This run uses the ASAP7 PDK with modified .lib files. The gates' delay, capacitance and power values were changed, so the results differ from those of the original ASAP7. The other PDK files (.lef, .gds, wire RC) are unchanged.

==> src/rtl/de1_cl_input_pkg.sv <==
// Shared types and helpers for the DE1 CL input scanner and its rotary decoders.
package de1_cl_input_pkg;

  typedef enum logic [1:0] {
    IDLE  = 2'd0,
    LOAD  = 2'd1,
    SHIFT = 2'd2
  } t_scan_fsm;

  typedef struct packed {
    logic direction_pin;
    logic transition_pin;
  } t_rotary_status;

  localparam int NUM_BITS_DEF = 16;

  // Index/counter width that stays legal (>=1 bit) for a range of size n.
  function automatic int idx_width(input int n);
    return (n > 1) ? $clog2(n) : 1;
  endfunction

endpackage

==> src/rtl/de1_cl_rotary_decoder.sv <==
// One rotary encoder channel: 2-flop synchroniser, rising-edge detect on the
// transition pin, wrapping up/down position counter and a 1-clk event pulse.
module de1_cl_rotary_decoder
  import de1_cl_input_pkg::*;
#(
  parameter int COUNT_WIDTH = 8
) (
  input  logic                   clk,
  input  logic                   reset_n,
  input  logic                   direction_pin,
  input  logic                   transition_pin,
  output logic [COUNT_WIDTH-1:0] count,
  output logic                   event_pulse
);

  t_rotary_status         sync1_q, sync1_d;
  t_rotary_status         sync2_q, sync2_d;
  logic                   trans_prev_q, trans_prev_d;
  logic [COUNT_WIDTH-1:0] count_q, count_d;
  logic                   event_q, event_d;
  logic                   rise;

  always_comb begin
    sync1_d.direction_pin  = direction_pin;
    sync1_d.transition_pin = transition_pin;
    sync2_d                = sync1_q;
    trans_prev_d           = sync2_q.transition_pin;
    rise                   = sync2_q.transition_pin & ~trans_prev_q;
    count_d                = count_q;
    event_d                = rise;
    if (rise) begin
      count_d = sync2_q.direction_pin ? (count_q + 1'b1) : (count_q - 1'b1);
    end
  end

  always_ff @(posedge clk or negedge reset_n) begin
    if (!reset_n) begin
      sync1_q      <= '0;
      sync2_q      <= '0;
      trans_prev_q <= 1'b0;
      count_q      <= '0;
      event_q      <= 1'b0;
    end else begin
      sync1_q      <= sync1_d;
      sync2_q      <= sync2_d;
      trans_prev_q <= trans_prev_d;
      count_q      <= count_d;
      event_q      <= event_d;
    end
  end

  assign count       = count_q;
  assign event_pulse = event_q;

endmodule

==> src/rtl/de1_cl_input_scanner.sv <==
// DE1 CL input scanner: drives the PISO shift chain, captures NUM_BITS per scan and
// decodes NUM_ROTARY encoders. Define DE1_CL_INPUT_DEBOUNCE_EN for 3-scan debounce.
//
//   state | meaning
//   IDLE  | gap between scans, sr_shift=1, sr_clock=0, SCAN_GAP ticks
//   LOAD  | parallel load, sr_shift=0 for one tick
//   SHIFT | clock out NUM_BITS bits, one low and one high tick per bit
module de1_cl_input_scanner
  import de1_cl_input_pkg::*;
#(
  parameter int NUM_BITS    = NUM_BITS_DEF,
  parameter int NUM_ROTARY  = 2,
  parameter int CLK_DIV     = 25,
  parameter int SCAN_GAP    = 4,
  parameter int COUNT_WIDTH = 8
) (
  input  logic                              clk,
  input  logic                              reset_n,
  input  logic                              inputs_status__sr_data,
  input  logic [NUM_ROTARY-1:0]             rotary_direction_pin,
  input  logic [NUM_ROTARY-1:0]             rotary_transition_pin,
  output logic                              inputs_control__sr_clock,
  output logic                              inputs_control__sr_shift,
  output logic [NUM_BITS-1:0]               sr_bits,
  output logic                              sr_valid,
  output logic [NUM_ROTARY*COUNT_WIDTH-1:0] rotary_count,
  output logic [NUM_ROTARY-1:0]             rotary_event
);

  localparam int IDX_W = idx_width(NUM_BITS);
  localparam int DIV_W = idx_width(CLK_DIV);
  localparam int GAP_W = idx_width(SCAN_GAP);

  logic [DIV_W-1:0]    div_q, div_d;
  logic                tick;
  t_scan_fsm           state_q, state_d;
  logic [GAP_W-1:0]    gap_q, gap_d;
  logic [IDX_W-1:0]    idx_q, idx_d;
  logic [IDX_W-1:0]    sh_idx;
  logic                phase_q, phase_d;
  logic [NUM_BITS-1:0] shadow_q, shadow_d;
  logic [NUM_BITS-1:0] sr_bits_q, sr_bits_d;
  logic                sr_valid_q, sr_valid_d;
  logic                sr_clock_q, sr_clock_d;
  logic                sr_shift_q, sr_shift_d;
`ifdef DE1_CL_INPUT_DEBOUNCE_EN
  logic [NUM_BITS-1:0] hist1_q, hist1_d;
  logic [NUM_BITS-1:0] hist2_q, hist2_d;
  logic [NUM_BITS-1:0] stable;
`endif

  assign tick   = (div_q == DIV_W'(CLK_DIV - 1));
  assign sh_idx = IDX_W'(NUM_BITS - 1) - idx_q;

  always_comb begin
    div_d      = tick ? '0 : (div_q + 1'b1);
    state_d    = state_q;
    gap_d      = gap_q;
    idx_d      = idx_q;
    phase_d    = phase_q;
    shadow_d   = shadow_q;
    sr_bits_d  = sr_bits_q;
    sr_valid_d = 1'b0;
`ifdef DE1_CL_INPUT_DEBOUNCE_EN
    hist1_d    = hist1_q;
    hist2_d    = hist2_q;
    stable     = ~(shadow_q ^ hist1_q) & ~(shadow_q ^ hist2_q);
`endif
    if (tick) begin
      case (state_q)
        IDLE: begin
          if (gap_q == '0) begin
            state_d = LOAD;
          end else begin
            gap_d = gap_q - 1'b1;
          end
        end
        LOAD: begin
          state_d = SHIFT;
          idx_d   = '0;
          phase_d = 1'b0;
        end
        SHIFT: begin
          if (!phase_q) begin
            phase_d          = 1'b1;
            shadow_d[sh_idx] = inputs_status__sr_data;
          end else if (idx_q == IDX_W'(NUM_BITS - 1)) begin
            // Last bit was captured on the preceding low->high tick.
            state_d    = IDLE;
            gap_d      = GAP_W'(SCAN_GAP - 1);
            sr_valid_d = 1'b1;
`ifdef DE1_CL_INPUT_DEBOUNCE_EN
            sr_bits_d  = (sr_bits_q & ~stable) | (shadow_q & stable);
            hist1_d    = shadow_q;
            hist2_d    = hist1_q;
`else
            sr_bits_d  = shadow_q;
`endif
          end else begin
            idx_d   = idx_q + 1'b1;
            phase_d = 1'b0;
          end
        end
        default: state_d = IDLE;
      endcase
    end
    sr_shift_d = (state_d != LOAD);
    sr_clock_d = (state_d == SHIFT) && phase_d;
  end

  always_ff @(posedge clk or negedge reset_n) begin
    if (!reset_n) begin
      div_q      <= '0;
      state_q    <= IDLE;
      gap_q      <= GAP_W'(SCAN_GAP - 1);
      idx_q      <= '0;
      phase_q    <= 1'b0;
      shadow_q   <= '0;
      sr_bits_q  <= '0;
      sr_valid_q <= 1'b0;
      sr_clock_q <= 1'b0;
      sr_shift_q <= 1'b1;
    end else begin
      div_q      <= div_d;
      state_q    <= state_d;
      gap_q      <= gap_d;
      idx_q      <= idx_d;
      phase_q    <= phase_d;
      shadow_q   <= shadow_d;
      sr_bits_q  <= sr_bits_d;
      sr_valid_q <= sr_valid_d;
      sr_clock_q <= sr_clock_d;
      sr_shift_q <= sr_shift_d;
    end
  end

`ifdef DE1_CL_INPUT_DEBOUNCE_EN
  always_ff @(posedge clk or negedge reset_n) begin
    if (!reset_n) begin
      hist1_q <= '0;
      hist2_q <= '0;
    end else begin
      hist1_q <= hist1_d;
      hist2_q <= hist2_d;
    end
  end
`endif

  assign inputs_control__sr_clock = sr_clock_q;
  assign inputs_control__sr_shift = sr_shift_q;
  assign sr_bits                  = sr_bits_q;
  assign sr_valid                 = sr_valid_q;

  for (genvar g = 0; g < NUM_ROTARY; g++) begin : g_rot
    de1_cl_rotary_decoder #(
      .COUNT_WIDTH(COUNT_WIDTH)
    ) u_dec (
      .clk           (clk),
      .reset_n       (reset_n),
      .direction_pin (rotary_direction_pin[g]),
      .transition_pin(rotary_transition_pin[g]),
      .count         (rotary_count[g*COUNT_WIDTH +: COUNT_WIDTH]),
      .event_pulse   (rotary_event[g])
    );
  end

endmodule

==> config.mk <==
export PLATFORM = asap7
export DESIGN_NAME = de1_cl_input_scanner
export DESIGN_NICKNAME = d
export VERILOG_FILES = /design/src/rtl/de1_cl_input_pkg.sv /design/src/rtl/de1_cl_rotary_decoder.sv /design/src/rtl/de1_cl_input_scanner.sv
export SDC_FILE = /design/constraint.sdc
export NUM_CORES = 1
export LEC_CHECK = 0
export BUFFER_PORTS_ARGS = -buffer_cell BUFx2_ASAP7_75t_R
export CORE_ASPECT_RATIO = 1.5
export CORE_MARGIN = 2
export CORE_UTILIZATION = 64
export CORNER = TC
export CTS_CLUSTER_SIZE = 16
export DETAILED_ROUTE_END_ITERATION = 8
export HOLD_SLACK_MARGIN = 5.0
export PLACE_DENSITY = 0.86
export SETUP_SLACK_MARGIN = 2.0
export SLEW_MARGIN = 0
export SYNTH_ARGS = -nofsm -noshare
export SYNTH_HDL_FRONTEND = slang
export SYNTH_HIERARCHICAL = 1
export SYNTH_MINIMUM_KEEP_SIZE = 0
export SYNTH_SLANG_ARGS = --single-unit
export TC_NLDM_LIB_FILES = /design/modified/asap7sc7p5t_AO_RVT_TT_nldm_211120.lib /design/modified/asap7sc7p5t_INVBUF_RVT_TT_nldm_220122.lib /design/modified/asap7sc7p5t_OA_RVT_TT_nldm_211120.lib /design/modified/asap7sc7p5t_SIMPLE_RVT_TT_nldm_211120.lib /design/modified/asap7sc7p5t_SEQ_RVT_TT_nldm_220123.lib
export TNS_END_PERCENT = 1
==> constraint.sdc <==
# times in ps, capacitances in fF
create_clock -name clk -period 590 [get_ports clk]
set_input_delay 59 -clock clk [delete_from_list [all_inputs] [get_ports clk]]
set_output_delay 59 -clock clk [all_outputs]
set_load 5 [all_outputs]
==> asap7_excerpts/config.mk <==
# Excerpt of asap7/config.mk
# The design's config.mk overrides what is set with ?=.
export DONT_USE_CELLS          = *x1p*_ASAP7* *xp*_ASAP7*
export DONT_USE_CELLS          += SDF* ICG*
export IO_PLACER_H             ?= M4
export IO_PLACER_V             ?= M5
export PLACE_DENSITY ?= 0.60
export MIN_ROUTING_LAYER       ?= M2
export MIN_CLK_ROUTING_LAYER   ?= M4
export MAX_ROUTING_LAYER       ?= M7
==> asap7_excerpts/tech.lef <==
# Excerpt of asap7/lef/asap7_tech_1x_201209.lef
LAYER M1
  TYPE ROUTING ;
  DIRECTION VERTICAL ;
  PITCH 0.036 ;
  WIDTH 0.018 ;
END M1
LAYER M2
  TYPE ROUTING ;
  DIRECTION HORIZONTAL ;
  WIDTH 0.018 ;
  PITCH 0.045 0.036 ;
END M2
LAYER M3
  TYPE ROUTING ;
  DIRECTION VERTICAL ;
  PITCH 0.036 ;
  WIDTH 0.018 ;
END M3
LAYER M4
  TYPE ROUTING ;
  DIRECTION HORIZONTAL ;
  PITCH 0.048 ;
  WIDTH 0.024 ;
END M4
LAYER M5
  TYPE ROUTING ;
  DIRECTION VERTICAL ;
  PITCH 0.048 ;
  WIDTH 0.024 ;
END M5
LAYER M6
  TYPE ROUTING ;
  DIRECTION HORIZONTAL ;
  PITCH 0.064 ;
  WIDTH 0.032 ;
END M6
LAYER M7
  TYPE ROUTING ;
  DIRECTION VERTICAL ;
  PITCH 0.064 ;
  WIDTH 0.032 ;
  TYPE ROUTING ;
  DIRECTION VERTICAL ;
END M7
# Excerpt of asap7/lef/asap7sc7p5t_28_R_1x_220121a.lef
SITE asap7sc7p5t
  CLASS CORE ;
  SIZE 0.054 BY 0.270 ;
END asap7sc7p5t
==> asap7_excerpts/setRC.tcl <==
# Excerpt of asap7/setRC.tcl
# Resistance in kohm and capacitance in fF, per um of wire. Final timing uses extracted values instead.
set_layer_rc -layer M2 -resistance 4.62311E-02 -capacitance 1.84542E-01
set_layer_rc -layer M3 -resistance 3.63251E-02 -capacitance 1.53955E-01
set_layer_rc -layer M4 -resistance 2.03083E-02 -capacitance 1.89434E-01
set_layer_rc -layer M5 -resistance 1.93005E-02 -capacitance 1.71593E-01
set_layer_rc -layer M6 -resistance 1.18619E-02 -capacitance 1.76146E-01
set_layer_rc -layer M7 -resistance 1.25311E-02 -capacitance 1.47030E-01
set_wire_rc -signal -resistance 3.23151E-02 -capacitance 1.73323E-01
set_wire_rc -clock -resistance 5.13971E-02 -capacitance 1.44549E-01
==> asap7_excerpts/modified/cells.lib <==
/* modified .lib: these are not the original PDK's values */
/* Excerpt of the modified library that the flow read. It holds, for a selection of cell families,
   the type with the most total area after synthesis of run 1. It also covers part of the worst
   setup path after synthesis of run 1. Delay tables are given for some arcs of that path, cut to
   the rows and columns near its slews and loads. Of an arc's conditions, only those that set its
   delay on the path are kept. Further tables are examples, with their first few index points only.
   Units and nominal conditions, the same in each file, are given once. Other cells, attributes and
   tables are omitted. */
/* /design/modified/asap7sc7p5t_AO_RVT_TT_nldm_211120.lib (modified) */
library (asap7sc7p5t_AO_RVT_TT_nldm_211120) {
  delay_model : table_lookup;
  capacitive_load_unit (1,ff);
  leakage_power_unit : "1pW";
  time_unit : "1ps";
  voltage_unit : "1V";
  nom_voltage : 0.7;
  lu_table_template (delay_template_7x7_x1) {
    variable_1 : input_net_transition;
    variable_2 : total_output_net_capacitance;
  }
  cell (AOI21x1_ASAP7_75t_R) {
    area : 0.11664;
    leakage_power () {
      value : 68.5579;
    }
    pin (Y) {
      direction : output;
      function : "(!A1 * !B) + (!A2 * !B)";
      timing () {
        related_pin : "A1";
        timing_sense : negative_unate;
        timing_type : combinational;
        cell_rise (delay_template_7x7_x1) {
          index_1 ("5, 10, 20");
          index_2 ("0.36, 0.72, 1.44");
          values ( \
            "8.79967, 10.4453, 13.6074", \
            "10.1429, 11.7729, 14.9539", \
            "12.147, 14.1092, 17.6442" \
          );
        }
      }
    }
    pin (A1) {
      direction : input;
      capacitance : 1.53528;
    }
    pin (A2) {
      direction : input;
      capacitance : 1.32934;
    }
    pin (B) {
      direction : input;
      capacitance : 1.56543;
    }
  }
}
/* /design/modified/asap7sc7p5t_INVBUF_RVT_TT_nldm_220122.lib (modified) */
library (asap7sc7p5t_INVBUF_RVT_TT_nldm_211120) {
  lu_table_template (delay_template_7x7_x1) {
    variable_1 : input_net_transition;
    variable_2 : total_output_net_capacitance;
  }
  power_lut_template (power_template_7x7_x1) {
    variable_1 : input_transition_time;
    variable_2 : total_output_net_capacitance;
  }
  cell (BUFx2_ASAP7_75t_R) {
    area : 0.0729;
    leakage_power () {
      value : 77.7628;
    }
    pin (Y) {
      direction : output;
      function : "A";
      timing () {
        related_pin : "A";
        timing_sense : positive_unate;
        timing_type : combinational;
        cell_rise (delay_template_7x7_x1) {
          index_1 ("5, 10");
          index_2 ("1.44, 2.88");
          values ( \
            "20.7383, 24.7986", \
            "22.9152, 26.8902" \
          );
        }
      }
    }
    pin (A) {
      direction : input;
      capacitance : 0.742648;
    }
  }
  cell (INVx1_ASAP7_75t_R) {
    area : 0.04374;
    leakage_power () {
      value : 28.1373;
    }
    pin (Y) {
      direction : output;
      function : "!A";
      timing () {
        related_pin : "A";
        timing_sense : negative_unate;
        timing_type : combinational;
        cell_rise (delay_template_7x7_x1) {
          index_1 ("40, 80");
          index_2 ("0.72, 1.44, 2.88, 5.76");
          values ( \
            "24.0055, 31.6689, 43.2012, 61.1417", \
            "32.2582, 43.0286, 59.2733, 83.109" \
          );
        }
      }
      internal_power () {
        related_pin : "A";
        rise_power (power_template_7x7_x1) {
          index_1 ("5, 10");
          index_2 ("0.72, 1.44, 2.88");
          values ( \
            "0.136165, 0.139728, 0.142135", \
            "0.130185, 0.133547, 0.134576" \
          );
        }
      }
    }
    pin (A) {
      direction : input;
      capacitance : 0.737714;
    }
  }
}
/* /design/modified/asap7sc7p5t_OA_RVT_TT_nldm_211120.lib (modified) */
library (asap7sc7p5t_OA_RVT_TT_nldm_211120) {
  lu_table_template (delay_template_7x7_x1) {
    variable_1 : input_net_transition;
    variable_2 : total_output_net_capacitance;
  }
  power_lut_template (power_template_7x7_x1) {
    variable_1 : input_transition_time;
    variable_2 : total_output_net_capacitance;
  }
  cell (OA21x2_ASAP7_75t_R) {
    area : 0.10206;
    leakage_power () {
      value : 112.028;
    }
    pin (Y) {
      direction : output;
      function : "(A1 * B) + (A2 * B)";
      timing () {
        related_pin : "A2";
        timing_sense : positive_unate;
        timing_type : combinational;
        cell_rise (delay_template_7x7_x1) {
          index_1 ("5, 10, 20, 40");
          index_2 ("1.44, 2.88");
          values ( \
            "27.8646, 32.8594", \
            "29.8641, 34.8605", \
            "34.1108, 39.1529", \
            "41.4227, 46.5339" \
          );
        }
      }
      internal_power () {
        related_pin : "B";
        when : "(!A1 * A2)";
        rise_power (power_template_7x7_x1) {
          index_1 ("5, 10, 20");
          index_2 ("1.44, 2.88, 5.76");
          values ( \
            "0.348413, 0.36525, 0.382332", \
            "0.340985, 0.357315, 0.374833", \
            "0.332591, 0.340151, 0.359178" \
          );
        }
      }
    }
    pin (A1) {
      direction : input;
      capacitance : 0.743277;
    }
    pin (A2) {
      direction : input;
      capacitance : 0.783754;
    }
    pin (B) {
      direction : input;
      capacitance : 0.767356;
    }
  }
}
/* /design/modified/asap7sc7p5t_SIMPLE_RVT_TT_nldm_211120.lib (modified) */
library (asap7sc7p5t_SIMPLE_RVT_TT_nldm_211120) {
  lu_table_template (delay_template_7x7_x1) {
    variable_1 : input_net_transition;
    variable_2 : total_output_net_capacitance;
  }
  cell (AND4x1_ASAP7_75t_R) {
    area : 0.10206;
    leakage_power () {
      value : 56.198;
    }
    pin (Y) {
      direction : output;
      function : "(A * B * C * D)";
      timing () {
        related_pin : "B";
        timing_sense : positive_unate;
        timing_type : combinational;
        cell_rise (delay_template_7x7_x1) {
          index_1 ("40, 80");
          index_2 ("0.72, 1.44");
          values ( \
            "35.279, 39.4309", \
            "41.6208, 45.8705" \
          );
        }
      }
    }
    pin (A) {
      direction : input;
      capacitance : 0.755167;
    }
    pin (B) {
      direction : input;
      capacitance : 0.701702;
    }
    pin (C) {
      direction : input;
      capacitance : 0.697616;
    }
    pin (D) {
      direction : input;
      capacitance : 0.721079;
    }
  }
  cell (FAx1_ASAP7_75t_R) {
    area : 0.20412;
    leakage_power () {
      value : 112.46;
    }
    pin (CON) {
      direction : output;
      function : "(!A * !B) + (!A * !CI) + (!B * !CI)";
      timing () {
        related_pin : "CI";
        timing_sense : negative_unate;
        timing_type : combinational;
        when : "(A * !B)";
        cell_fall (delay_template_7x7_x1) {
          index_1 ("40, 80");
          index_2 ("2.88, 5.76");
          values ( \
            "42.3618, 60.9553", \
            "55.5595, 76.1258" \
          );
        }
      }
    }
    pin (SN) {
      direction : output;
      function : "(A * B * !CI) + (A * !B * CI) + (!A * B * CI) + (!A * !B * !CI)";
    }
    pin (A) {
      direction : input;
      capacitance : 2.19235;
    }
    pin (B) {
      direction : input;
      capacitance : 2.39605;
    }
    pin (CI) {
      direction : input;
      capacitance : 1.79335;
    }
  }
  cell (NAND2x1_ASAP7_75t_R) {
    area : 0.08748;
    leakage_power () {
      value : 44.7054;
    }
    pin (Y) {
      direction : output;
      function : "(!A) + (!B)";
      timing () {
        related_pin : "A";
        timing_sense : negative_unate;
        timing_type : combinational;
        cell_rise (delay_template_7x7_x1) {
          index_1 ("5, 10");
          index_2 ("0.72, 1.44, 2.88");
          values ( \
            "12.1412, 15.6093, 22.3737", \
            "14.1482, 17.7302, 24.472" \
          );
        }
      }
    }
    pin (A) {
      direction : input;
      capacitance : 1.16842;
    }
    pin (B) {
      direction : input;
      capacitance : 1.16859;
    }
  }
  cell (NOR2x1_ASAP7_75t_R) {
    area : 0.08748;
    leakage_power () {
      value : 46.7758;
    }
    pin (Y) {
      direction : output;
      function : "(!A * !B)";
      timing () {
        related_pin : "A";
        timing_sense : negative_unate;
        timing_type : combinational;
        cell_rise (delay_template_7x7_x1) {
          index_1 ("5, 10, 20");
          index_2 ("0.72, 1.44");
          values ( \
            "8.83134, 11.501", \
            "10.2621, 12.9529", \
            "12.5337, 15.5278" \
          );
        }
      }
    }
    pin (A) {
      direction : input;
      capacitance : 0.921251;
    }
    pin (B) {
      direction : input;
      capacitance : 0.935806;
    }
  }
  cell (OR3x1_ASAP7_75t_R) {
    area : 0.08748;
    leakage_power () {
      value : 66.187;
    }
    pin (Y) {
      direction : output;
      function : "(A) + (B) + (C)";
      timing () {
        related_pin : "A";
        timing_sense : positive_unate;
        timing_type : combinational;
        cell_rise (delay_template_7x7_x1) {
          index_1 ("5, 10");
          index_2 ("0.72, 1.44, 2.88");
          values ( \
            "13.3047, 16.365, 22.1807", \
            "14.9804, 18.0349, 23.8598" \
          );
        }
      }
    }
    pin (A) {
      direction : input;
      capacitance : 0.733471;
    }
    pin (B) {
      direction : input;
      capacitance : 0.685797;
    }
    pin (C) {
      direction : input;
      capacitance : 0.686152;
    }
  }
  cell (TIEHIx1_ASAP7_75t_R) {
    area : 0.04374;
    leakage_power () {
      value : 0.57871;
    }
    pin (H) {
      direction : output;
      function : "1";
    }
  }
  cell (XNOR2x1_ASAP7_75t_R) {
    area : 0.17496;
    leakage_power () {
      value : 88.2922;
    }
    pin (Y) {
      direction : output;
      function : "(A * B) + (!A * !B)";
      timing () {
        related_pin : "B";
        timing_sense : positive_unate;
        timing_type : combinational;
        when : "A";
        cell_rise (delay_template_7x7_x1) {
          index_1 ("10, 20, 40");
          index_2 ("0.72, 1.44");
          values ( \
            "21.5366, 23.7185", \
            "23.9702, 26.1004", \
            "27.8897, 30.1133" \
          );
        }
      }
    }
    pin (A) {
      direction : input;
      capacitance : 1.92984;
    }
    pin (B) {
      direction : input;
      capacitance : 1.92576;
    }
  }
}
/* /design/modified/asap7sc7p5t_SEQ_RVT_TT_nldm_220123.lib (modified) */
library (asap7sc7p5t_SEQ_RVT_TT_nldm_220123) {
  lu_table_template (delay_template_7x7) {
    variable_1 : input_net_transition;
    variable_2 : total_output_net_capacitance;
  }
  power_lut_template (passive_power_template_7x1) {
    variable_1 : input_transition_time;
  }
  cell (DFFASRHQNx1_ASAP7_75t_R) {
    area : 0.37908;
    leakage_power () {
      value : 213.531;
    }
    pin (QN) {
      direction : output;
      function : "IQN";
      timing () {
        related_pin : "CLK";
        timing_sense : non_unate;
        timing_type : rising_edge;
        cell_fall (delay_template_7x7) {
          index_1 ("5, 10, 20");
          index_2 ("2.88, 5.76");
          values ( \
            "65.1996, 78.2259", \
            "66.877, 79.9033", \
            "70.137, 83.1656" \
          );
        }
      }
    }
    pin (CLK) {
      direction : input;
      capacitance : 0.527705;
      internal_power () {
        when : "(!D * !RESETN * !SETN * !QN)";
        rise_power (passive_power_template_7x1) {
          index_1 ("5, 10, 20");
          values ( \
            "0.320417, 0.31693, 0.311074" \
          );
        }
      }
    }
    pin (D) {
      direction : input;
      capacitance : 0.640314;
    }
    pin (RESETN) {
      direction : input;
      capacitance : 0.843361;
    }
    pin (SETN) {
      direction : input;
      capacitance : 1.23057;
    }
    ff (IQN,IQNN) {
      clear : "!SETN";
      clocked_on : "CLK";
      next_state : "!D";
      preset : "!RESETN";
    }
  }
}
# results with the modified .lib
==> Use of the excerpt's cells after synthesis of run 1 <==
{ "synth_cell_usage": {"columns": ["cell", "count", "total_area_um2"], "rows": [
  ["DFFASRHQNx1", 77, 29.189],
  ["OA21x2", 44, 4.491],
  ["INVx1", 68, 2.974],
  ["OR3x1", 25, 2.187],
  ["AND4x1", 20, 2.041],
  ["XNOR2x1", 10, 1.750],
  ["NAND2x1", 12, 1.050],
  ["NOR2x1", 11, 0.962],
  ["BUFx2", 12, 0.875],
  ["AOI21x1", 6, 0.700],
  ["FAx1", 2, 0.408],
  ["TIEHIx1", 3, 0.131],
  ["other types (24)", 104, 11.839],
  ["total", 394, 58.597]
]} }

==> Cell delays on the worst setup path before layout of run 1 <==
No wires, ideal clock.
{ "synth_path_start": {"kind": "reg2reg", "launch_clock_arrival_ps": 0.0} }
{ "synth_path_arcs": {"columns": ["cell", "arc", "edge_in_out", "in_slew_ps", "fanout", "load_cap_fF", "arc_delay_ps", "out_arrival_ps"], "rows": [
  ["DFFASRHQNx1", "CLK->QN", "rise->fall", 0.0, 7, 5.69, 76.2, 76.2],
  ["INVx1", "A->Y", "fall->rise", 54.3, 1, 1.79, 39.0, 115.2],
  ["FAx1", "CI->CON", "rise->fall", 45.1, 4, 3.41, 47.5, 162.7],
  ["INVx1", "A->Y", "fall->rise", 68.1, 2, 1.40, 39.1, 201.9],
  ["AND4x1", "B->Y", "rise->rise", 45.2, 1, 0.78, 36.5, 238.3],
  ["OA21x2", "A2->Y", "rise->rise", 16.0, 1, 1.91, 34.1, 272.4],
  ["XNOR2x1", "B->Y", "rise->rise", 19.4, 1, 0.64, 23.6, 296.0]
]} }
{ "synth_path_end": {"arrival_time_ps": 296.0, "t_required_ps": 563.3, "setup_slack_ps": 267.3} }

# results with the modified .lib
==> impl_metrics.ini, run 1 <==
[clocking]
cts.sinks = 77
cts_tree = built
cts_inserted_buffers = 9
cts_resized = 0
cts_hold_buf = 8
root_buffer = BUFx4
clockBufferDepth = 2
clk_latency_ps = 83
h-tree-depth = 3
clk_pin_slew_ps = 30
cts_setup_buffers = 0

[min_path]
hold_class = in -> async

[place]
gp_congestion = 0.563
placed_cell_area_um2 = 66.1
hpwl_um = 802
portBuffers = 43
place_inst = 581

[detailed_routing]
dr_wl_m4_um = 88
drt.antenna.violating_nets = 0
wirelength_mm = 1.05
route.detailed.drc = 0
drt-initial-drc-count = 200
wl_m3_um = 597
num_vias = 3982
wire_per_inst_um = 1.74
wl_m2_um = 331
avgViaCountPerCell = 6.58
dr.pass1.iters = 4

[die]
core_um2 = 87.6
start_util_pct = 66.9
row_count = 42
die_w_um = 11.8
pin_count = 44
dieArea_um2 = 186
die_y_um = 15.7

[timing]
setup-violations-final = 0
tns_ps = 0
hold-worst-slack_ps = 10.6
skew_ps = 5.64
min_period_ps = 408
worstMarginPinSlew_ps = 234
drv_slew = 0
fmax_mhz = 2450
maxSlewHeadroom_pct = 26.9
grt_setup_unrepaired = false
fin_crit_sh_pct = 69.2
hold_viol_final = 0

[final_layout]
drive_gt1_share_pct = 28.2
fin_nets = 525
utilization_pct = 78.1
final_cells = 605
syn_to_final_growth_pct = 16.8
final_cell_mix = 77 x DFFASRHQNx1, 77 x TIEHIx1, 69 x INVx1
fin_area_um2 = 68.4
antenna_cells = 0

[synthesis]
ys_ff_latch = 77
avgSynthCellArea_um2 = 0.149
synthCells = 394
synthTopCellsByArea = DFFASRHQNx1 50%, OA21x2 7.7%, INVx1 5.1%
yosys.cell_types.count = 36
netlist_area_um2 = 58.6
seq_area_frac_synth_pct = 49.8
yosys.area.top_type_share_pct = 49.8
ys_warn_count = 34
synth_top_area_cell = DFFASRHQNx1

[pwr]
p_per_area_mw_per_mm2 = 7400
switchingPower_w = 0.000168
intPower_w = 0.000338
clockPowerShare_pct = 30.4
power_frac_seq_pct = 38.7
peakVddDrop_v = 0.00351
power_leakage_nw = 30.7
power_frac_comb_pct = 30.9
swShare_pct = 33.2

[critical_path]
cp_data_arrival_time_ps = 472
criticalPathCategory = reg -> reg
crit_fanout = 23
worst_setup_path_end_kind = flop
critPathRequiredTime_ps = 654
cp-start-kind = flop

[grt]
grt_start_max_net_pins = 55
grt_use_total_pct = 6.90
grt.overflow.total = 0
grt_pass1_vias = 3594
grt_pass1_wl_mm = 1.68

[run_status]
status = finished, final reports clean

[flow_run]
drv_cap = 0
path summary, 6_finish.rpt:
| path | cells past startpoint | end | slack (ps) | start |
|---|---|---|---|---|
| worst max-delay path | 5 | shadow_q[11]$_DFFE_PN0P_ | 182 | div_q[2]$_DFF_PN0_ |
| worst min-delay path | 1 | g_rot[0].u_dec/count[2]$_DFFE_PN0P_ | 11 | reset_n |
| worst max register to register | 5 | shadow_q[11]$_DFFE_PN0P_ | 182 | div_q[2]$_DFF_PN0_ |
| worst min register to register | 1 | g_rot[1].u_dec/sync2_q[1]$_DFF_PN0_ | 48 | g_rot[1].u_dec/sync1_q[1]$_DFF_PN0_ |
| max in group asynchronous | 2 | shadow_q[6]$_DFFE_PN0P_ | 458 | reset_n |
| min in group clk | 3 | g_rot[1].u_dec/sync1_q[1]$_DFF_PN0_ | 20 | rotary_direction_pin[1] |
cell families (layout without fill, tap and decap cells):
group | Yosys count | after routing | synth area share, %
fa+ha+maj | 2 | 2 | 0.697
flops | 77 | 77 | 49.8
buf+inv | 92 | 145 | 8.56
compound gates | 70 | 70 | 13.0
other cells | 3 | 77 | 0.224
xor+xnor | 18 | 18 | 5.18
simple gates | 132 | 132 | 22.5
critical path, cell delays in order (launching register included):
cell and delay, ps:
DFFASRHQNx1 82, INVx1 51, OR4x1 97, BUFx3 72, OR5x1 59, AOI21x1 16
through the flow:
step,total power (W),worst slack [ps]
after floorplan,0.000310,267
after global placement,0.000354,202
after detailed placement,0.000356,188
after CTS,0.000509,189
after global routing,0.000520,174
final,0.000507,182
synthesized netlist by cell type:
library cell / count
DFFASRHQNx1: 77
INVx1: 68
OA21x2: 44
OR3x1: 25
AND4x1: 20
OR5x1: 16
AND3x1: 12
BUFx2: 12
NAND2x1: 12
NOR2x1: 11
XNOR2x1: 10
AND5x1: 9
OR4x1: 9
AND2x2: 8
AOI21x1: 6
INVx2: 5
OA211x2: 5
OAI21x1: 5
XNOR2x2: 5
AO21x1: 4
NOR3x1: 4
OAI22x1: 3
TIEHIx1: 3
XOR2x2: 3
AND2x4: 2
BUFx3: 2
BUFx6f: 2
FAx1: 2
INVx3: 2
OR2x2: 2
AO22x1: 1
AOI221x1: 1
AOI22x1: 1
BUFx12f: 1
NOR2x2: 1
OR4x2: 1
final cells by class:
cell class	count	area [um^2]
timing repair buffer	54	3.99
clock inverter	3	0.190
tap	84	2.45
clock buffer	13	1.56
inverter	75	3.41
tie	77	3.37
sequential	77	29.2
multi-input combinational	222	24.3
fill	426	19.1
flip-flops by register name (all words and copies together) (netlist names):
register,flops
div_q,5
state_q,2
sr_bits,16
gap_q,2
g_rot.u_dec/sync2_q,2
shadow_q,16
g_rot.u_dec/event_pulse,2
inputs_control__sr_shift,1
inputs_control__sr_clock,1
g_rot.u_dec/sync1_q,4
g_rot.u_dec/trans_prev_q,2
g_rot.u_dec/trans_prev_d,2
phase_q,1
sr_valid,1
g_rot.u_dec/count,16
idx_q,4
power groups by stage:
stage | registers (W) | logic (W) | clock network, W
2_1_floorplan | 0.000197 | 0.000113 | 0
3_3_place_gp | 0.000200 | 0.000154 | 0
3_5_place_dp | 0.000201 | 0.000155 | 0
4_1_cts | 0.000196 | 0.000157 | 0.000155
5_1_grt | 0.000198 | 0.000162 | 0.000160
6_report | 0.000196 | 0.000156 | 0.000154
per-layer routing:
layer | GRT usage, % | vias up | part of all wire, %
M4 | 1.61 | 45 | 8.4
M3 | 15.5 | 255 | 57
M7 | 0 | - | 0
M1 | - | 1495 | -
M5 | 2.30 | 2 | 3.3
M6 | 0 | 0 | 0
M2 | 13.9 | 2185 | 31
Note: power is estimated with default switching activity, not from simulation.
==> run 2: changes to the inputs <==
--- a/config.mk
+++ b/config.mk
@@ -8,12 +8,12 @@
 export BUFFER_PORTS_ARGS = -buffer_cell BUFx2_ASAP7_75t_R
 export CORE_ASPECT_RATIO = 1.5
 export CORE_MARGIN = 2
-export CORE_UTILIZATION = 64
+export CORE_UTILIZATION = 59
 export CORNER = TC
 export CTS_CLUSTER_SIZE = 16
 export DETAILED_ROUTE_END_ITERATION = 8
 export HOLD_SLACK_MARGIN = 5.0
-export PLACE_DENSITY = 0.86
+export PLACE_DENSITY = 0.8
 export SETUP_SLACK_MARGIN = 2.0
 export SLEW_MARGIN = 0
 export SYNTH_ARGS = -nofsm -noshare
==> constraint.sdc (replaced) <==
# times in ps, capacitances in fF
create_clock -name clk -period 405 [get_ports clk]
set_input_delay 40.5 -clock clk [delete_from_list [all_inputs] [get_ports clk]]
set_output_delay 40.5 -clock clk [all_outputs]
set_load 5 [all_outputs]
# results with the modified .lib
==> impl_metrics.ini, run 2 (synthesized netlist as in run 1, its figures left out) <==
[timing]
fin_crit_sh_pct = 89.8
setup-violations-final = 0
skew_ps = 6.60
min_period_ps = 364
maxSlewHeadroom_pct = 24.0
grt_setup_unrepaired = false
drv_slew = 0
fmax_mhz = 2750
worstMarginPinSlew_ps = 243
tns_ps = 0
hold_viol_final = 0
layout_setup_ws_ps = 41.4

[final_layout]
final_cells = 620
antenna_cells = 0
fin_area_um2 = 69.4
final_cell_mix = 77 x DFFASRHQNx1, 77 x TIEHIx1, 68 x INVx1
nFillCells = 488
syn_to_final_growth_pct = 18.5
fin_nets = 538
drive_gt1_share_pct = 29.9

[pwr]
p_total_w = 0.000721
power_leakage_nw = 31.8
p_per_area_mw_per_mm2 = 10400
peakVddDrop_v = 0.00272

[detailed_routing]
wire_per_inst_um = 1.73
avgViaCountPerCell = 6.45
drt-initial-drc-count = 125
num_vias = 4002
drt.antenna.violating_nets = 0
dr.pass1.iters = 3
wirelength_mm = 1.07
route.detailed.drc = 0

[clocking]
root_buffer = BUFx4
cts_inserted_buffers = 9
clockBufferDepth = 2
cts.sinks = 77
clk_pin_slew_ps = 33
h-tree-depth = 3
cts_resized = 0
cts_tree = built
cts_hold_buf = 13
clk_latency_ps = 84
cts_setup_buffers = 0

[die]
dieArea_um2 = 197
die_y_um = 16.2
die_w_um = 12.1
start_util_pct = 61.3
core_um2 = 95.6
pin_count = 44
row_count = 44

[place]
portBuffers = 43
place_ws_ps = 50.0
placed_cell_area_um2 = 67.0
place_inst = 593
gp_congestion = 0.530
hpwl_um = 807

[run_status]
status = finished, final reports clean

[critical_path]
cp-start-kind = flop
criticalPathCategory = reg -> reg
crit_fanout = 24
critPathRequiredTime_ps = 465
cp_data_arrival_time_ps = 424
worst_setup_path_end_kind = flop

[grt]
grt_use_total_pct = 6.67
grt_pass1_wl_mm = 1.74
grt_start_max_net_pins = 57
grt.overflow.total = 0
grt_pass1_vias = 3591

[flow_run]
drv_cap = 0

[min_path]
hold_class = in -> async
## run 2: path summary, 6_finish.rpt
check,start,endpoint,cells after the start,slack [ps]
min in group clk,rotary_direction_pin[0],g_rot[0].u_dec/sync1_q[1]$_DFF_PN0_,4,20
hold reg to reg,g_rot[1].u_dec/sync1_q[1]$_DFF_PN0_,g_rot[1].u_dec/sync2_q[1]$_DFF_PN0_,1,46
max in group asynchronous,reset_n,idx_q[1]$_DFFE_PN0P_,3,254
setup / recovery,div_q[0]$_DFF_PN0_,idx_q[2]$_DFFE_PN0P_,4,41
hold / removal,reset_n,g_rot[0].u_dec/count[4]$_DFFE_PN0P_,2,15
setup reg to reg,div_q[0]$_DFF_PN0_,idx_q[2]$_DFFE_PN0P_,4,41
## run 2: final cells by class
type	count	area, um^2	share of cell area (%)
clock buffers	12	1.36	1.95
flip-flops and latches	77	29.2	42.0
inverters	75	3.41	4.91
well taps	88	2.57	3.70
repair buffers	67	5.12	7.37
clock inverters	2	0.175	0.252
tie cells	77	3.37	4.85
multi-input cells	222	24.3	34.9
## run 2: metrics by stage
stage	hold slack [ps]	util [%]
5_1_grt	16.1	72.7
6_report	14.9	72.7
3_3_place_gp	49.8	70.1
3_5_place_dp	49.9	70.1
4_1_cts	19.7	72.7
2_1_floorplan	14.6	-
## run 2: worst max-delay path, stage by stage (launching register included)
cell and delay [ps]:
DFFASRHQNx1 88, AND2x2 37, AND4x1 75, OA211x2 112, OAI22x1 23
## run 2: routing by layer
metal | up-vias | wire length (um) | share of wire (%) | global-route usage [%]
M1 | 1518 | - | - | -
M2 | 2172 | 345 | 32 | 12.9
M3 | 272 | 606 | 57 | 15.5
M4 | 40 | 89 | 8.3 | 1.56
M5 | 0 | 31 | 2.9 | 2.02
M6 | 0 | 0 | 0 | 0
M7 | - | 0 | 0 | 0
## run 2: power by group
part | total (W) | switching (W) | internal [W]
combinational | 0.000229 | 0.000103 | 0.000126
sequential | 0.000286 | 0.0000577 | 0.000228
clock | 0.000206 | 0.0000859 | 0.000120
==> run 3: changes to the inputs <==
--- a/config.mk
+++ b/config.mk
@@ -5,6 +5,7 @@
 export SDC_FILE = /design/constraint.sdc
 export NUM_CORES = 1
 export LEC_CHECK = 0
+export ABC_CLOCK_PERIOD_IN_PS = 405
 export BUFFER_PORTS_ARGS = -buffer_cell BUFx2_ASAP7_75t_R
 export CORE_ASPECT_RATIO = 1.5
 export CORE_MARGIN = 2
@@ -13,7 +14,7 @@
 export CTS_CLUSTER_SIZE = 16
 export DETAILED_ROUTE_END_ITERATION = 8
 export HOLD_SLACK_MARGIN = 5.0
-export PLACE_DENSITY = 0.8
+export PLACE_DENSITY = 0.92
 export SETUP_SLACK_MARGIN = 2.0
 export SLEW_MARGIN = 0
 export SYNTH_ARGS = -nofsm -noshare
# results with the modified .lib
==> impl_metrics.ini, run 3 (synthesized netlist as in run 1, its figures left out) <==
[run_status]
status = finished, final reports clean

[critical_path]
worst_setup_path_end_kind = flop
crit_chain = AND2x2 > AND4x1 > OA211x2 > OAI22x1
cp_slowest_cell = OA211x2
cp-start-kind = flop
crit_fanout = 24
criticalPathCategory = reg -> reg
critPathRequiredTime_ps = 467
cp_data_arrival_time_ps = 433
slowest_delay_ps = 113

[timing]
grt_setup_unrepaired = false
fin_crit_sh_pct = 91.7
min_period_ps = 372
skew_ps = 5.75
hold-worst-slack_ps = 7.22
tns_ps = 0
hold_viol_final = 0
setup-violations-final = 0
maxSlewHeadroom_pct = 41.0
worstMarginPinSlew_ps = 189
drv_slew = 0
fmax_mhz = 2690

[grt]
grt_pass1_vias = 3759
grt_pass1_wl_mm = 1.81
grt_use_total_pct = 6.86
grt.overflow.total = 0
grt_start_max_net_pins = 43

[clocking]
cts.sinks = 77
cts_tree = built
root_buffer = BUFx4
cts_inserted_buffers = 9
clk_latency_ps = 85
clockBufferDepth = 2
h-tree-depth = 3
clk_pin_slew_ps = 33
cts_setup_buffers = 0

[die]
row_count = 44
die_y_um = 16.2
die_w_um = 12.1
pin_count = 44
start_util_pct = 61.3
dieArea_um2 = 197
core_um2 = 95.6

[final_layout]
syn_to_final_growth_pct = 19.1
fin_area_um2 = 69.8
fin_nets = 537
antenna_cells = 0
utilization_pct = 73.0
drive_gt1_share_pct = 30.0
final_cell_mix = 77 x DFFASRHQNx1, 77 x TIEHIx1, 68 x INVx1

[detailed_routing]
wl_m2_um = 326
dr_wl_m4_um = 107
route.detailed.drc = 0
wl_m3_um = 608
num_vias = 4084
wire_per_inst_um = 1.73
drt.antenna.violating_nets = 0
dr.pass1.iters = 4
wirelength_mm = 1.08
avgViaCountPerCell = 6.58
drt-initial-drc-count = 154

[pwr]
p_per_area_mw_per_mm2 = 11000
p_total_w = 0.000767
peakVddDrop_v = 0.00334
power_leakage_nw = 32.1

[place]
placed_cell_area_um2 = 66.9
portBuffers = 43
hpwl_um = 799
gp_congestion = 0.538

[flow_run]
drv_cap = 0

[min_path]
hold_class = in -> async
==> run 3: cell count changes in the layout (fill, tap and decap cells not counted), sizes merged <==
cell and change:
INV +1
==> run 3: repair_timing <==
item,in CTS,in global routing
endpoints found under the hold margin,42,0
hold buffers,13,0
resized for setup,0,0
==> run 3: layer usage <==
| layer | up-vias | track usage [%] | share of wire (%) |
|---|---|---|---|
| M1 | 1516 | - | - |
| M2 | 2198 | 13.5 | 30 |
| M3 | 326 | 15.5 | 57 |
| M4 | 44 | 1.96 | 9.9 |
| M5 | 0 | 2.12 | 3.2 |
| M6 | 0 | 0 | 0 |
| M7 | - | 0 | 0 |
==> run 3: area by class of cell <==
| class | instances | area (um^2) |
|---|---|---|
| Clock inverter | 3 | 0.248 |
| Timing Repair Buffer | 66 | 5.03 |
| Tie cell | 77 | 3.37 |
| Multi-Input combinational cell | 222 | 24.3 |
| Inverter | 75 | 3.41 |
| Clock buffer | 13 | 1.74 |
| Fill cell | 456 | 25.8 |
| Sequential cell | 77 | 29.2 |
| Tap cell | 88 | 2.57 |
==> run 3: power breakdown <==
part	switching, W	internal [W]
combinational	0.000103	0.000126
clock	0.0000916	0.000161
sequential	0.0000579	0.000228
==> run 3: through the flow <==
step	setup slack, ps	std cells
after floorplan	82.3	468
after global placement	54.7	592
after detailed placement	51.2	592
after CTS	44.4	621
after global routing	27.0	621
final	33.5	621
==> run 3: critical path, delay by kind of cell, from the launching register on <==
family           cells  cell delay (ps)
AO/OA/AOI/OAI        2              137
AND/OR/NAND/NOR      2              113
flip-flops           1               90
==> run 3: path summary, 6_finish.rpt <==
check                      cells after the start                                start  slack [ps]                                    end
setup / recovery                               4                   div_q[0]$_DFF_PN0_          33                   idx_q[3]$_DFFE_PN0P_
hold / removal                                 2                              reset_n           7                shadow_q[6]$_DFFE_PN0P_
hold reg to reg                                1  g_rot[1].u_dec/sync1_q[0]$_DFF_PN0_          48  g_rot[1].u_dec/trans_prev_d$_DFF_PN0_
setup reg to reg                               4                   div_q[0]$_DFF_PN0_          33                   idx_q[3]$_DFFE_PN0P_
max in group asynchronous                      3                              reset_n         278    g_rot[1].u_dec/count[1]$_DFFE_PN0P_
min in group clk                               4              rotary_direction_pin[1]          21    g_rot[1].u_dec/sync1_q[1]$_DFF_PN0_
